### config.mk
export PLATFORM = ihp-sg13g2
export DESIGN_NAME = keypad_scan_display
export DESIGN_NICKNAME = d
export VERILOG_FILES = /design/src/rtl/keypad_pkg.sv /design/src/rtl/hex_seg_mux.sv /design/src/rtl/keypad_scan_display.sv
export SDC_FILE = /design/constraint.sdc
export NUM_CORES = 1
export LEC_CHECK = 0
export BUFFER_PORTS_ARGS = -buffer_cell sg13g2_buf_2
export CAP_MARGIN = 15
export CORE_MARGIN = 20
export CORE_UTILIZATION = 55
export DETAILED_ROUTE_END_ITERATION = 12
export PLACE_DENSITY_LB_ADDON = 0.05
export REMOVE_ABC_BUFFERS = 1
export SYNTH_ARGS = -nofsm -noshare
export SYNTH_HDL_FRONTEND = slang
export SYNTH_HIERARCHICAL = 1
export SYNTH_SLANG_ARGS = --single-unit
### constraint.sdc
create_clock -name clk -period 3 [get_ports clk]
set_clock_uncertainty 0.05 [all_clocks]
set_input_delay 0.15 -clock clk [delete_from_list [all_inputs] [get_ports clk]]
set_output_delay 0.15 -clock clk [all_outputs]
set_load 0.02 [all_outputs]
### src/rtl/keypad_pkg.sv
`default_nettype none
// +-----------------------------------------------------------------------+
// | keypad_pkg : shared types, 7-segment decode and parameter checks      |
// | Revision   : 1.0                                                      |
// +-----------------------------------------------------------------------+
package keypad_pkg;

  localparam int CODE_W   = 4;
  localparam int MAX_KEYS = 16;

  typedef enum logic [1:0] {
    ST_SCAN     = 2'd0,
    ST_DEBOUNCE = 2'd1,
    ST_HELD     = 2'd2,
    ST_RELEASE  = 2'd3
  } scan_state_t;

  // Segment order {g,f,e,d,c,b,a}, active-high; lower-case b and d glyphs.
  function automatic logic [6:0] hex2seg(input logic [3:0] v);
    logic [6:0] s;
    s = 7'h00;
    case (v)
      4'h0: s = 7'h3F;
      4'h1: s = 7'h06;
      4'h2: s = 7'h5B;
      4'h3: s = 7'h4F;
      4'h4: s = 7'h66;
      4'h5: s = 7'h6D;
      4'h6: s = 7'h7D;
      4'h7: s = 7'h07;
      4'h8: s = 7'h7F;
      4'h9: s = 7'h6F;
      4'hA: s = 7'h77;
      4'hB: s = 7'h7C;
      4'hC: s = 7'h39;
      4'hD: s = 7'h5E;
      4'hE: s = 7'h79;
      4'hF: s = 7'h71;
      default: s = 7'h00;
    endcase
    return s;
  endfunction

  function automatic bit params_legal(input int n_rows, input int n_cols, input int digits,
                                      input int scan_div, input int debounce,
                                      input int refresh_div);
    return (n_rows >= 2) && (n_rows <= 8) && (n_cols >= 2) && (n_cols <= 8) &&
           (n_rows * n_cols <= MAX_KEYS) && (digits >= 1) && (digits <= 8) &&
           (scan_div >= 4) && (debounce >= 2) && (refresh_div >= 2);
  endfunction

endpackage
`default_nettype wire

### src/rtl/hex_seg_mux.sv
`default_nettype none
// +-----------------------------------------------------------------------+
// | hex_seg_mux : key-code shift buffer with multiplexed 7-seg refresh    |
// | Revision    : 1.0                                                     |
// +-----------------------------------------------------------------------+
module hex_seg_mux
  import keypad_pkg::*;
#(
  parameter int DIGITS      = 4,
  parameter int REFRESH_DIV = 16
) (
  input  logic              clk,
  input  logic              rst_n,
  input  logic              push,
  input  logic [CODE_W-1:0] code,
  input  logic              clear,
  output logic [6:0]        seg,
  output logic [DIGITS-1:0] dig_en
);

  localparam int IW = (DIGITS > 1) ? $clog2(DIGITS) : 1;
  localparam int FW = $clog2(REFRESH_DIV);

  logic [DIGITS-1:0][CODE_W-1:0] digits_q, digits_d;
  logic [FW-1:0]                 ref_q, ref_d;
  logic [IW-1:0]                 idx_q, idx_d;
  logic [6:0]                    seg_q;
  logic [DIGITS-1:0]             dig_en_q;
  logic                          w_dwell_end;

  assign w_dwell_end = (ref_q == FW'(REFRESH_DIV - 1));

  always_comb begin
    digits_d = digits_q;
    ref_d    = w_dwell_end ? '0 : ref_q + 1'b1;
    idx_d    = idx_q;
    if (w_dwell_end) begin
      idx_d = (idx_q == IW'(DIGITS - 1)) ? '0 : idx_q + 1'b1;
    end
    // Clear takes priority so a simultaneous push is discarded.
    if (clear) begin
      digits_d = '0;
    end else if (push) begin
      for (int i = DIGITS - 1; i >= 1; i--) begin
        digits_d[i] = digits_q[i-1];
      end
      digits_d[0] = code;
    end
  end

  always_ff @(posedge clk or negedge rst_n) begin
    if (!rst_n) begin
      digits_q <= '0;
      ref_q    <= '0;
      idx_q    <= '0;
      seg_q    <= '0;
      dig_en_q <= '0;
    end else begin
      digits_q <= digits_d;
      ref_q    <= ref_d;
      idx_q    <= idx_d;
      seg_q    <= hex2seg(digits_q[idx_q]);
      dig_en_q <= DIGITS'(1) << idx_q;
    end
  end

  assign seg    = seg_q;
  assign dig_en = dig_en_q;

endmodule
`default_nettype wire

### src/rtl/keypad_scan_display.sv
`default_nettype none
// +-----------------------------------------------------------------------+
// | keypad_scan_display : matrix keypad scanner, debounce, hex display    |
// | Revision            : 1.0                                             |
// +-----------------------------------------------------------------------+
module keypad_scan_display
  import keypad_pkg::*;
#(
  parameter int N_ROWS      = 4,
  parameter int N_COLS      = 4,
  parameter int DIGITS      = 4,
  parameter int SCAN_DIV    = 16,
  parameter int DEBOUNCE    = 4,
  parameter int REFRESH_DIV = 16
) (
  input  logic              clk,
  input  logic              rst_n,
  input  logic [N_ROWS-1:0] row_in,
  input  logic              clear,
  output logic [N_COLS-1:0] col_drv,
  output logic              key_valid,
  output logic [CODE_W-1:0] key_code,
  output logic [6:0]        seg,
  output logic [DIGITS-1:0] dig_en
);

  localparam int RW = $clog2(N_ROWS);
  localparam int CW = $clog2(N_COLS);
  localparam int DW = $clog2(SCAN_DIV);
  localparam int NW = $clog2(DEBOUNCE + 1);

  if (!params_legal(N_ROWS, N_COLS, DIGITS, SCAN_DIV, DEBOUNCE, REFRESH_DIV)) begin : g_param_check
    $error("keypad_scan_display: illegal parameter combination");
  end

  logic [N_ROWS-1:0] sync1_q, sync2_q;
  logic [DW-1:0]     div_q, div_d;
  scan_state_t       state_q, state_d;
  logic [CW-1:0]     col_q, col_d, w_col_next;
  logic [RW-1:0]     cand_q, cand_d, w_low_row;
  logic [NW-1:0]     cnt_q, cnt_d;
  logic              key_valid_q, key_valid_d;
  logic [CODE_W-1:0] key_code_q, key_code_d, w_code;
  logic              w_tick, w_any_low, w_cand_low, w_push;

  // Decisions happen on the last cycle of each period, SCAN_DIV-1 cycles after
  // the column strobe moved, so the two synchronizer stages have settled.
  assign w_tick     = (div_q == DW'(SCAN_DIV - 1));
  assign div_d      = w_tick ? '0 : div_q + 1'b1;
  assign w_any_low  = ~&sync2_q;
  assign w_cand_low = ~sync2_q[cand_q];
  assign w_col_next = (col_q == CW'(N_COLS - 1)) ? '0 : col_q + 1'b1;
  assign w_code     = CODE_W'(cand_q) * CODE_W'(N_COLS) + CODE_W'(col_q);

  always_comb begin
    w_low_row = '0;
    for (int i = N_ROWS - 1; i >= 0; i--) begin
      if (!sync2_q[i]) w_low_row = RW'(i);
    end
  end

  always_comb begin
    state_d     = state_q;
    col_d       = col_q;
    cand_d      = cand_q;
    cnt_d       = cnt_q;
    key_valid_d = 1'b0;
    key_code_d  = key_code_q;
    w_push      = 1'b0;
    if (w_tick) begin
      unique case (state_q)
        ST_SCAN: begin
          if (w_any_low) begin
            cand_d  = w_low_row;
            cnt_d   = NW'(1);
            state_d = ST_DEBOUNCE;
          end else begin
            col_d = w_col_next;
          end
        end
        ST_DEBOUNCE: begin
          if (w_cand_low) begin
            cnt_d = cnt_q + 1'b1;
            if (cnt_q == NW'(DEBOUNCE - 1)) begin
              key_valid_d = 1'b1;
              key_code_d  = w_code;
              w_push      = 1'b1;
              state_d     = ST_HELD;
            end
          end else begin
            state_d = ST_SCAN;
            col_d   = w_col_next;
          end
        end
        ST_HELD: begin
          if (!w_cand_low) begin
            cnt_d   = NW'(1);
            state_d = ST_RELEASE;
          end
        end
        ST_RELEASE: begin
          if (!w_cand_low) begin
            cnt_d = cnt_q + 1'b1;
            if (cnt_q == NW'(DEBOUNCE - 1)) begin
              state_d = ST_SCAN;
              col_d   = w_col_next;
            end
          end else begin
            state_d = ST_HELD;
          end
        end
        default: state_d = ST_SCAN;
      endcase
    end
  end

  always_ff @(posedge clk or negedge rst_n) begin
    if (!rst_n) begin
      sync1_q     <= '1;
      sync2_q     <= '1;
      div_q       <= '0;
      state_q     <= ST_SCAN;
      col_q       <= '0;
      cand_q      <= '0;
      cnt_q       <= '0;
      key_valid_q <= 1'b0;
      key_code_q  <= '0;
    end else begin
      sync1_q     <= row_in;
      sync2_q     <= sync1_q;
      div_q       <= div_d;
      state_q     <= state_d;
      col_q       <= col_d;
      cand_q      <= cand_d;
      cnt_q       <= cnt_d;
      key_valid_q <= key_valid_d;
      key_code_q  <= key_code_d;
    end
  end

  assign col_drv   = ~(N_COLS'(1) << col_q);
  assign key_valid = key_valid_q;
  assign key_code  = key_code_q;

  hex_seg_mux #(
    .DIGITS      (DIGITS),
    .REFRESH_DIV (REFRESH_DIV)
  ) u_hex_seg_mux (
    .clk    (clk),
    .rst_n  (rst_n),
    .push   (w_push),
    .code   (key_code_d),
    .clear  (clear),
    .seg    (seg),
    .dig_en (dig_en)
  );

endmodule
`default_nettype wire

# Word-level counts from Yosys, hierarchy flattened
# Memories as Yosys holds them, arrays and structs flattened. A register that Yosys moved wholly into a read port is not among the register bits.
# Cells that the tools add are included.
# W data, S select, Z words.
[totals]
latch_bits = 0
register_bits = 52
mem_bits_rw = 0
mem_count = 1
rom_bits = 112
inputBits = 7
out_inout_bits = 20
word_cells = 94
[mem_list]
columns = ["memory", "depth", "word_bits", "read_ports", "rd_ports_with_merged_regs", "write_ports", "line", "text"]
rows = [
  ["(name not given)", 16, 7, 1, 1, 0, "keypad_pkg.sv:22", "case (v)"],
]
[op_classes]
bitwise_logic = 2
n_mul = 0
magnitude_cmp = 2
div_mod_pow = 0
n_eq_ne = 17
n_shift = 2
reduce_logical = 9
add_sub_neg = 6
mux = 39
[ops]
columns = ["cell", "count"]
rows = [
  ["$mux W16", 2],
  ["$mux W2", 16],
  ["$mux W4", 7],
  ["$ne A2 B2 Y1 const B", 7],
  ["$mux W3", 4],
  ["$pmux W3 S4", 1],
  ["$reduce_and A5 Y1", 2],
  ["$add A4 B1 Y4 const B", 2],
  ["$bmux W4 S2", 1],
  ["$eq A2 B2 Y1 const B", 4],
  ["$eq A4 B4 Y1 const B", 2],
  ["$pmux W2 S4", 1],
  ["$shl A1 B2 Y4 const A", 2],
  ["$lt A2 B3 Y1 const B", 2],
  ["$ne A3 B3 Y1 const B", 2],
  ["$pmux W2 S3", 1],
  ["$reduce_and A6 Y1", 1],
  ["$mux W1", 5],
  ["$add A2 B1 Y2 const B", 2],
  ["$add A4 B2 Y4", 1],
  ["$not A4 Y4", 1],
  ["$reduce_and A4 Y1", 1],
  ["$add A3 B1 Y3 const B", 1],
  ["$eq A3 B2 Y1 const B", 1],
  ["other kinds (8)", 8],
]

# Longest topological paths before layout
# Gate-level depths: netlist (run 1).
[depth]
ltp_word = 7
ltp_mapped = 8
mapped_depth_nobuf = 6

# Hierarchy
# Netlist (run 1), hierarchy kept.
[modules_own_cells]
columns = ["module", "cells_each", "area_each_um2", "n_inst", "seq_area_each_um2"]
rows = [
  ["hex_seg_mux", 140, 2754.2, 1, 1616.6],
  ["keypad_scan_display", 103, 2077.4, 1, 1273.7],
]

# Least setup slack after synthesis (run 1)
# Ideal clock, no wire load.
[synth_timing]
kind = "reg2reg"
start = "register div_q[1]"
end = "register u_hex_seg_mux/digits_q[0] (netlist bit)"
stages_incl_launch_ff = 9
required_ps = 2824
synth_period_minus_slack_ps = 1276
setup_slack_ps = 1724
t_arrival_ps = 1100
setup_ps = 126
path_buffers = 2
cell_sequence = "dfrbpq_1 nand4_1 buf_4 nor3_1 nand2_1 nor2_1 buf_1 nand2b_1 a21oi_1"
[synth_via]
word_cells_on_any_way = 6
classes_between = "1 x eq/ne; 4 x mux; 1 x reduce/logical"
[synth_lines]
columns = ["element", "line", "text"]
rows = [
  ["from (decl)", "keypad_scan_display.sv:37", "logic [DW-1:0] div_q, div_d;"],
  ["from (signal assigned)", "keypad_scan_display.sv:131", "div_q <= div_d;"],
  ["$eq A4 B4 Y1", "keypad_scan_display.sv:48", "assign w_tick = (div_q == DW'(SCAN_DIV - 1));"],
  ["$mux W1", "-", ""],
  ["via key_valid_d", "keypad_scan_display.sv:42", "logic key_valid_q, key_valid_d;"],
  ["$reduce_bool A2 Y1 (no line)", "-", ""],
  ["to (signal assigned)", "hex_seg_mux.sv:59", "digits_q <= digits_d;"],
  ["to (decl)", "hex_seg_mux.sv:24", "logic [DIGITS-1:0][CODE_W-1:0] digits_q, digits_d;"],
]
# The timed path passes the listed nets, and every way through them passes these cells. The select of a mux whose other input is x is not followed.
# A chain may end at the register's enable or synchronous reset.

# Worst setup path after layout (run 1)
[layout_timing]
start = "register div_q[1]"
end = "register u_hex_seg_mux/digits_q[10] (netlist bit)"
# The elaborated chain is that of the path after synthesis.

==> results of run 1 <==
-- layer usage --
metal,track usage (%),routed length [microns],up-vias
Metal1,-,-,992
Metal2,14.6,3690,795
Metal3,8.87,2990,14
Metal4,0,58,0
Metal5,0,0,-
-- layout make-up --
class,instances,area (sq um),area share [%]
Timing Repair Buffer,53,486,8.73
Clock buffer,17,392,7.03
Inverter,16,88.9,1.60
Sequential cell,59,2890,51.9
Multi-Input combinational cell,157,1690,30.3
Clock inverter,5,27.2,0.488
-- worst max-delay path by stage --
| stage | startpoint | end | slack, ps |
|---|---|---|---|
| 3_3_place_gp | div_q[0]$_DFF_PN0_ | u_hex_seg_mux/digits_q[10]$_DFFE_PN0P_ | 1230 |
| 2_1_floorplan | div_q[0]$_DFF_PN0_ | u_hex_seg_mux/digits_q[0]$_DFFE_PN0P_ | 1240 |
| 6_report | div_q[1]$_DFF_PN0_ | u_hex_seg_mux/digits_q[10]$_DFFE_PN0P_ | 1120 |
| 5_1_grt | div_q[1]$_DFF_PN0_ | u_hex_seg_mux/digits_q[7]$_DFFE_PN0P_ | 970 |
| 4_1_cts | div_q[1]$_DFF_PN0_ | u_hex_seg_mux/digits_q[10]$_DFFE_PN0P_ | 1130 |
| 3_5_place_dp | div_q[0]$_DFF_PN0_ | u_hex_seg_mux/digits_q[10]$_DFFE_PN0P_ | 1130 |
-- cell families (layout without fill, tap and decap cells) --
family | Yosys count | in the layout | synth area share (%)
AND/OR/NAND/NOR | 95 | 95 | 17.3
AO/OA/AOI/OAI | 41 | 41 | 8.52
multiplexers | 10 | 10 | 5.82
XOR/XNOR | 11 | 11 | 3.30
flip-flops | 59 | 59 | 59.8
buffers and inverters | 27 | 91 | 5.26
-- through the flow --
step           util, %  hold slack, ps
6_report          66.0             142
5_1_grt           66.0             146
4_1_cts           66.0             144
3_5_place_dp      59.8             136
2_1_floorplan        -             134
3_3_place_gp      59.8             134
-- critical path, stage by stage, from the launching register on --
cell	delay (ps)
dfrbpq_1	220
nand4_1	340
nor3_1	280
nand2_1	120
nor2_1	230
buf_1	190
buf_1	160
nand2b_1	100
a21oi_1	60
-- registers in the layout, indices dropped and copies added (netlist names) --
signal,count
cand_q,2
cnt_q,3
col_q,2
div_q,4
key_code,4
key_valid,1
state_q,2
sync1_q,4
sync2_q,4
u_hex_seg_mux/dig_en,4
u_hex_seg_mux/digits_q,16
u_hex_seg_mux/idx_q,2
u_hex_seg_mux/ref_q,4
u_hex_seg_mux/seg,7
-- placed cells by master, fill, tap and decap left out, drive strengths merged --
| cell | Yosys | layout |
|---|---|---|
| nand2b | 22 | 22 |
| inv | 16 | 21 |
| nand3b | 1 | 1 |
| or3 | 1 | 1 |
| nor4 | 1 | 1 |
| a22oi | 4 | 4 |
| nor3 | 6 | 6 |
| a221oi | 3 | 3 |
| and2 | 3 | 3 |
| and3 | 1 | 1 |
| o21ai | 9 | 9 |
| mux4 | 5 | 5 |
| nand3 | 4 | 4 |
| nor2 | 17 | 17 |
| xor2 | 3 | 3 |
| dfrbpq | 59 | 59 |
| or2 | 3 | 3 |
| xnor2 | 8 | 8 |
| dlygate4sd3 | 0 | 6 |
| or4 | 1 | 1 |
| mux2 | 5 | 5 |
| nand2 | 27 | 27 |
| buf | 11 | 64 |
| a21oi | 22 | 22 |
| a21o | 3 | 3 |
| nand4 | 2 | 2 |
| nor2b | 6 | 6 |
-- power by group through the flow --
stage | logic, mW | registers [mW] | clock network, mW
final | 0.0940 | 1.10 | 0.624
after global routing | 0.105 | 1.10 | 0.666
after CTS | 0.0949 | 1.10 | 0.633
after detailed placement | 0.0901 | 1.11 | 0
after global placement | 0.0905 | 1.10 | 0
after floorplan | 0.0537 | 1.10 | 0
==> flow_summary.toml, run 1 <==
[worst_hold_path]
hold_path_depth = 0
hold_start = "sync1_q[3]$_DFF_PN1_"
min_to = "sync2_q[3]$_DFF_PN1_"
min_path_type = "flip-flop to flip-flop"

[flow_run]
maxCapViolations = 0

[route]
drc = 0
first_pass_iters = 4
drt_wl_total_microns = 6740
routedWlPerCell_microns = 22.0
ant_nets = 0
dr.first_iter.drc_count = 126
num_vias = 1801
drt-vias-per-instance = 5.87

[worst_setup_path]
path_class = "flip-flop to flip-flop"
cp.arrival_ps = 2030
rr_worst_depth = 8
cp-end-kind = "flip-flop"
r2r_start = "div_q[1]$_DFF_PN0_"
r2r_setup_slack_ps = 1120
crit_required_ps = 3160
r2r-end = "u_hex_seg_mux/digits_q[10]$_DFFE_PN0P_"
critPathMaxFanout = 8
start_kind = "flip-flop"

[die]
core_area_sq_um = 8450
die-area_sq_um = 17900
start_util_pct = 57.2
fp.dieW_microns = 134
io_pins = 27
die_y_microns = 134
rows = 24
taps = 0

[timing]
finalCritPeriodShare_pct = 62.5
layout_min_cycle_time_ps = 1880
maxSlewViolCount = 0
finalSetupViolations = 0
setup_slack_ps = 1120
rsz0062_at_grt = "false"
timing.slew.headroom_pct = 85.5
tns_ps = 0
finalHoldViolCount = 0
drv_fanout = 1
worstMarginPinSlew_ps = 364
fmax_mhz = 533

[cts]
cts-resized-gates = 0
cts-root-buf = "buf_4"
postCtsSetupBuffers = 0
clk_latency_ps = 330
postCtsHoldBufs = 6
cts_buffer_depth = 2
cts_buffers = 17
cts_max_level = 4
cts_tree = "built"
clkSlewWorstSetupHoldPaths_ps = 30
clock_sinks = 59

[power]
power.leakage_nw = 217
p_clk_share_pct = 34.4
internal_power_mw = 1.52
irDropWorstVdd_mv = 2.53
powerDensity_nw_per_um2 = 325
p_seq_share_pct = 60.4
p_sw_uw = 288
swShare_pct = 15.9
combPwrFrac_pct = 5.2
power_mw = 1.81

[logic_synthesis]
netlist_top_cells_count = "dfrbpq_1, nand2_1, a21oi_1"
syn_area_sq_um = 4830
yosysWarnings = 4
yosys.area.top_type_share_pct = 59.8
ys_seq_area_share_pct = 59.8
synth_cell_type_count = 36
synth_flop_cell = "dfrbpq_1"
synth.most_common_cell = "dfrbpq_1"
yosys.area.top_type = "dfrbpq_1"
syn_inst = 243
yosys-top-cells-area = "dfrbpq_1, nand2_1, mux4_1, a21oi_1, nand2b_1"
syn-mean-instance-area_sq_um = 19.9
ys_ff_latch = 59

[layout]
area_growth_pct = 15.3
fill_cells = 395
final_nets = 311
post-route-cell-area_sq_um = 5570
fin_cells = 307
n_antenna_cell = 0
drive_gt1_share_pct = 16.9

[grt]
grt_pass1_wl_microns = 11200
globalRouteTotalUtil_pct = 5.67
grt_max_degree = 17
grt_pass1_vias = 1866
antenna_found_initial = 0
gr-total-overflow = 0

[place]
hpwl_microns = 4950
gp_congestion = 0.496
placed_area_sq_um = 5050
port_buffers = 26
post-place-ws_ps = 1130
dpl.cell_count = 279

[run_status]
violations = "fanout limit"
outcome = "complete, but fails checks"
Note: power is estimated with default switching activity, not from simulation.
==> run 2, diff against run 1 <==
- CORE_UTILIZATION: 55 -> 52
- clock period: 3 -> 1.7 ns (I/O delays scaled with it)
==> run 2 against run 1 <==
- the run still ends with fanout limit unresolved
- power increased by 77%
- clock power increased by 78%
- final cell count increased by 1.3%
- sequential cell count unchanged
- routed wire length increased by 0.52%
- critical endpoint is now u_hex_seg_mux/digits_q[9]$_DFFE_PN0P_
==> flow_summary.toml, run 2 (synthesis gave the netlist of run 1 again) <==
[run_status]
outcome = "complete, but fails checks"
violations = "fanout limit"

[layout]
area_growth_pct = 15.9
final_cell_mix = "dfrbpq_1, nand2_1, buf_2"
largest_reg_flops = 16
top_register = "u_hex_seg_mux/digits_q"
post-route-cell-area_sq_um = 5600
final_common_cell = "dfrbpq_1"
final_nets = 315
drive_gt1_share_pct = 16.7
n_antenna_cell = 0

[worst_setup_path]
cp-end-kind = "flip-flop"
path_class = "flip-flop to flip-flop"
start_kind = "flip-flop"
critPathMaxFanout = 8
cp.arrival_ps = 1610
path_cells = "nand3b_1 -> nor3_1 -> nand2_1 -> nor2_1 -> buf_1 -> buf_1 -> nand2b_1 -> a21oi_1"
critPathBufInv = 2
max_stage_delay_ps = 220
crit_family = "simple AND/OR/NAND/NOR gates"
crit_slowest_cell = "dfrbpq_1"
cpMostUsedCell = "buf_1"
crit_required_ps = 1850

[timing]
maxSlewViolCount = 0
finalHoldViolCount = 0
finalCritPeriodShare_pct = 85.6
fmax_mhz = 687
finalSetupViolations = 0
timing.slew.headroom_pct = 90.7
layout_min_cycle_time_ps = 1460
rsz0062_at_grt = "false"
drv_fanout = 1
worstMarginPinSlew_ps = 233

[power]
p_seq_share_pct = 60.2
p_sw_uw = 516
combPwrFrac_pct = 5.3
p_clk_share_pct = 34.5
swShare_pct = 16.1
power.leakage_nw = 230
irDropWorstVdd_mv = 4.53
powerDensity_nw_per_um2 = 573
internal_power_mw = 2.69
power_mw = 3.21

[die]
fp.dieW_microns = 136
rows = 24
die-area_sq_um = 18600
start_util_pct = 55.5
taps = 0
core_area_sq_um = 8710
die_y_microns = 136
io_pins = 27

[route]
drt_wl_total_microns = 6780
wirelength_metal2_microns = 3580
dr.first_iter.drc_count = 102
wl_metal3_microns = 3140
first_pass_iters = 4
metal4WireLength_microns = 59
routedWlPerCell_microns = 21.8
ant_nets = 0
drc = 0
num_vias = 1828
drt-vias-per-instance = 5.88

[grt]
grt_pass1_wl_microns = 11000
gr-total-overflow = 0
grt_pass1_vias = 1915
globalRouteTotalUtil_pct = 5.48
grt_max_degree = 17
antenna_found_initial = 0

[worst_hold_path]
min_path_type = "flip-flop to flip-flop"

[cts]
postCtsHoldBufs = 6
clk_latency_ps = 330
clock_sinks = 59
cts_buffer_depth = 2
postCtsSetupBuffers = 0
cts_tree = "built"
cts_buffers = 17
cts_max_level = 4
cts-root-buf = "buf_4"
cts-resized-gates = 0
clkSlewWorstSetupHoldPaths_ps = 30

[place]
placed_area_sq_um = 5080
hpwl_microns = 4880
port_buffers = 26
gp_congestion = 0.483

[flow_run]
maxCapViolations = 0
[run 2: cell count changes in the layout (fill, tap and decap cells not counted), sizes merged]
cell	previous run	this run
buf	64	68
[run 2: path summary, 6_finish.rpt]
path                                      start                                    end  slack [ps]  cells after the start
max                        cnt_q[1]$_DFFE_PN0P_  u_hex_seg_mux/digits_q[9]$_DFFE_PN0P_         240                      8
min                        sync1_q[1]$_DFF_PN1_                   sync2_q[1]$_DFF_PN1_         140                      0
max reg2reg                cnt_q[1]$_DFFE_PN0P_  u_hex_seg_mux/digits_q[9]$_DFFE_PN0P_         240                      8
min reg2reg                sync1_q[1]$_DFF_PN1_                   sync2_q[1]$_DFF_PN1_         140                      0
max in group asynchronous                 rst_n                     div_q[3]$_DFF_PN0_         800                      4
min in group asynchronous                 rst_n       u_hex_seg_mux/ref_q[1]$_DFF_PN0_         260                      2
[run 2: routing by layer]
| layer | GRT usage (%) | vias to the layer above | part of all wire, % |
|---|---|---|---|
| Metal4 | 0 | 0 | 0.87 |
| Metal1 | - | 997 | - |
| Metal3 | 9.20 | 16 | 46 |
| Metal5 | 0 | - | 0 |
| Metal2 | 13.2 | 815 | 53 |
[run 2: layout make-up]
class	count	area [sq um]
fillers	418	3110
flip-flops and latches	59	2890
multi-input cells	157	1690
repair buffers	57	515
clock buffers	17	392
inverters	16	88.9
clock inverters	5	27.2
[run 2: power groups by stage]
stage          combinational, mW  sequential, mW  clock (mW)
6_report                   0.170            1.93        1.11
5_1_grt                    0.187            1.94        1.19
4_1_cts                    0.172            1.93        1.13
3_5_place_dp               0.162            1.95           0
3_3_place_gp               0.161            1.95           0
2_1_floorplan             0.0947            1.94           0
[run 2: metrics by stage]
| step | util (%) | worst slack, ps | instances | TNS (ps) | hold WS [ps] |
|---|---|---|---|---|---|
| 2_1_floorplan | - | -57.0 | 232 | -912 | 85.8 |
| 3_3_place_gp | 58.4 | 322 | 283 | 0 | 134 |
| 3_5_place_dp | 58.4 | 297 | 283 | 0 | 134 |
| 4_1_cts | 64.3 | 283 | 311 | 0 | 142 |
| 5_1_grt | 64.3 | 125 | 311 | 0 | 142 |
| 6_report | 64.3 | 245 | 311 | 0 | 142 |
[run 2: worst reg2reg max path: stages, from the launching register on]
cell and delay, ps:
dfrbpq_1 220, nand3b_1 210, nor3_1 160, nand2_1 110, nor2_1 80, buf_1 150, buf_1 170, nand2b_1 110
a21oi_1 70
==> run 3, diff against run 2 <==
- BUFFER_PORTS_ARGS: -buffer_cell sg13g2_buf_2 -> default
- CELL_PAD_IN_SITES_DETAIL_PLACEMENT: default -> 0
- CELL_PAD_IN_SITES_GLOBAL_PLACEMENT: default -> 2
- CORE_UTILIZATION: 52 -> 39
- DONT_BUFFER_PORTS: default -> 1
==> run 3 against run 2 <==
- the flow still finishes with violations (fanout limit)
- worst hold slack worse by 36 ps
- sequential share of layout area increased by 2.4 points
- final cell count down 11%
- critical path depth down 1
- register-to-register slack is essentially flat
- clock power barely moved
- first-iteration DRC count fell by 6.9%
- final area down 4.5%
- worst setup slack better by 5.5 ps
- critical endpoint is now u_hex_seg_mux/digits_q[2]$_DFFE_PN0P_
- largest cell class unchanged
- highest routed layer unchanged
==> flow_summary.toml, run 3 (synthesis gave the netlist of run 1 again) <==
[run_status]
outcome = "complete, but fails checks"
violations = "fanout limit"

[die]
die-area_sq_um = 22900
taps = 0
core_area_sq_um = 11700
fp.dieW_microns = 151
die_y_microns = 151
rows = 28
io_pins = 27
start_util_pct = 41.2

[cts]
cts-root-buf = "buf_4"
cts_buffers = 17
clkSlewWorstSetupHoldPaths_ps = 30
cts_buffer_depth = 2
cts_tree = "built"
clk_latency_ps = 330
clock_sinks = 59
cts_max_level = 4

[place]
dpl.cell_count = 246
port_buffers = 0
hpwl_microns = 4990
gp_congestion = 0.504
post-place-ws_ps = 181

[power]
power.leakage_nw = 431
powerDensity_nw_per_um2 = 599
irDropWorstVdd_mv = 18.0

[route]
drt-vias-per-instance = 6.22
drc = 0
num_vias = 1723
wl_metal3_microns = 3300
ant_nets = 0
drt_wl_total_microns = 7210
routedWlPerCell_microns = 26.0
first_pass_iters = 6
wirelength_metal2_microns = 3850
dr.first_iter.drc_count = 95
metal4WireLength_microns = 60

[timing]
rsz0062_at_grt = "false"
maxSlewViolCount = 0
fin_hold_ws_ps = 106
fmax_mhz = 690
finalCritPeriodShare_pct = 85.3
setup_slack_ps = 250
finalSetupViolations = 0
worstMarginPinSlew_ps = 211
finalHoldViolCount = 0
timing.slew.headroom_pct = 91.6
tns_ps = 0
drv_fanout = 2
layout_min_cycle_time_ps = 1450

[worst_setup_path]
crit_required_ps = 1850
r2r_start = "cnt_q[0]$_DFFE_PN0P_"
rr_worst_depth = 7
critPathMaxFanout = 8
cp.arrival_ps = 1600
path_cells = "nand3b_1 -> nor3_1 -> nand2_1 -> nor2_2 -> buf_1 -> nand2b_1 -> a21oi_1"
crit_slowest_cell = "dfrbpq_1"
path_class = "flip-flop to flip-flop"
critPathBufInv = 1
r2r_setup_slack_ps = 250
endpoint = "u_hex_seg_mux/digits_q[2]$_DFFE_PN0P_"
crit_start = "cnt_q[0]$_DFFE_PN0P_"
cp_num_cells = 7
crit_family = "simple AND/OR/NAND/NOR gates"
max_stage_delay_ps = 220
start_kind = "flip-flop"
cp-end-kind = "flip-flop"
r2r-end = "u_hex_seg_mux/digits_q[2]$_DFFE_PN0P_"

[grt]
gr-total-overflow = 0
grt_pass1_wl_microns = 11900
grt_max_degree = 60
globalRouteTotalUtil_pct = 4.70
grt_pass1_vias = 1859
antenna_found_initial = 0

[worst_hold_path]
hold_path_depth = 2
min_path_type = "primary input to flip-flop"

[layout]
area_growth_pct = 10.7
largest_reg_flops = 16
fin_util_pct = 45.6
fin_cells = 277
n_antenna_cell = 0
top_register = "u_hex_seg_mux/digits_q"
drive_gt1_share_pct = 10.1
final_cell_mix = "dfrbpq_1, nand2_1, a21oi_1"
final_nets = 281
fill_cells = 677
final_common_cell = "dfrbpq_1"

[flow_run]
maxCapViolations = 0
run 3: timing repair:
action | 4_1_cts | 5_1_grt
gates resized for setup | 0 | 1
hold endpoints to repair | 79 | 59
hold buffers | 5 | 2
setup buffers | 0 | 0
endpoints found under the setup margin | 0 | 9
run 3: report_power, final:
group / switching (mW) / internal [mW]
Sequential: 0.0377 / 1.90
Clock: 0.401 / 0.717
Combinational: 0.0869 / 0.0640
run 3: per-stage QoR:
step	power [mW]	cell area (sq um)
after floorplan	2.04	4670
after global placement	2.07	4770
after detailed placement	2.07	4770
after CTS	3.21	5270
after global routing	3.32	5350
final	3.20	5350
run 3: layout make-up:
cell class / count / area (sq um) / area share [%]
multi-input combinational: 157 / 1690 / 31.6
timing repair buffer: 23 / 259 / 4.85
clock inverter: 5 / 27.2 / 0.509
sequential: 59 / 2890 / 54.0
clock buffer: 17 / 392 / 7.33
inverter: 16 / 88.9 / 1.66
run 3: worst min path at each step:
stage / startpoint / slack [ps] / end
after CTS: rst_n / -190 / u_hex_seg_mux/ref_q[3]$_DFF_PN0_
after global placement: row_in[3] / 90 / sync1_q[3]$_DFF_PN1_
final: row_in[1] / 110 / sync1_q[1]$_DFF_PN1_
after detailed placement: row_in[3] / 90 / sync1_q[3]$_DFF_PN1_
after global routing: row_in[3] / 80 / sync1_q[3]$_DFF_PN1_
after floorplan: row_in[0] / 90 / sync1_q[0]$_DFF_PN1_
run 3: per-layer routing:
metal	up-vias	share of wire, %	track usage (%)
Metal2	775	53	11.5
Metal3	14	46	7.76
Metal1	934	-	-
Metal4	0	0.83	0
Metal5	-	0	0
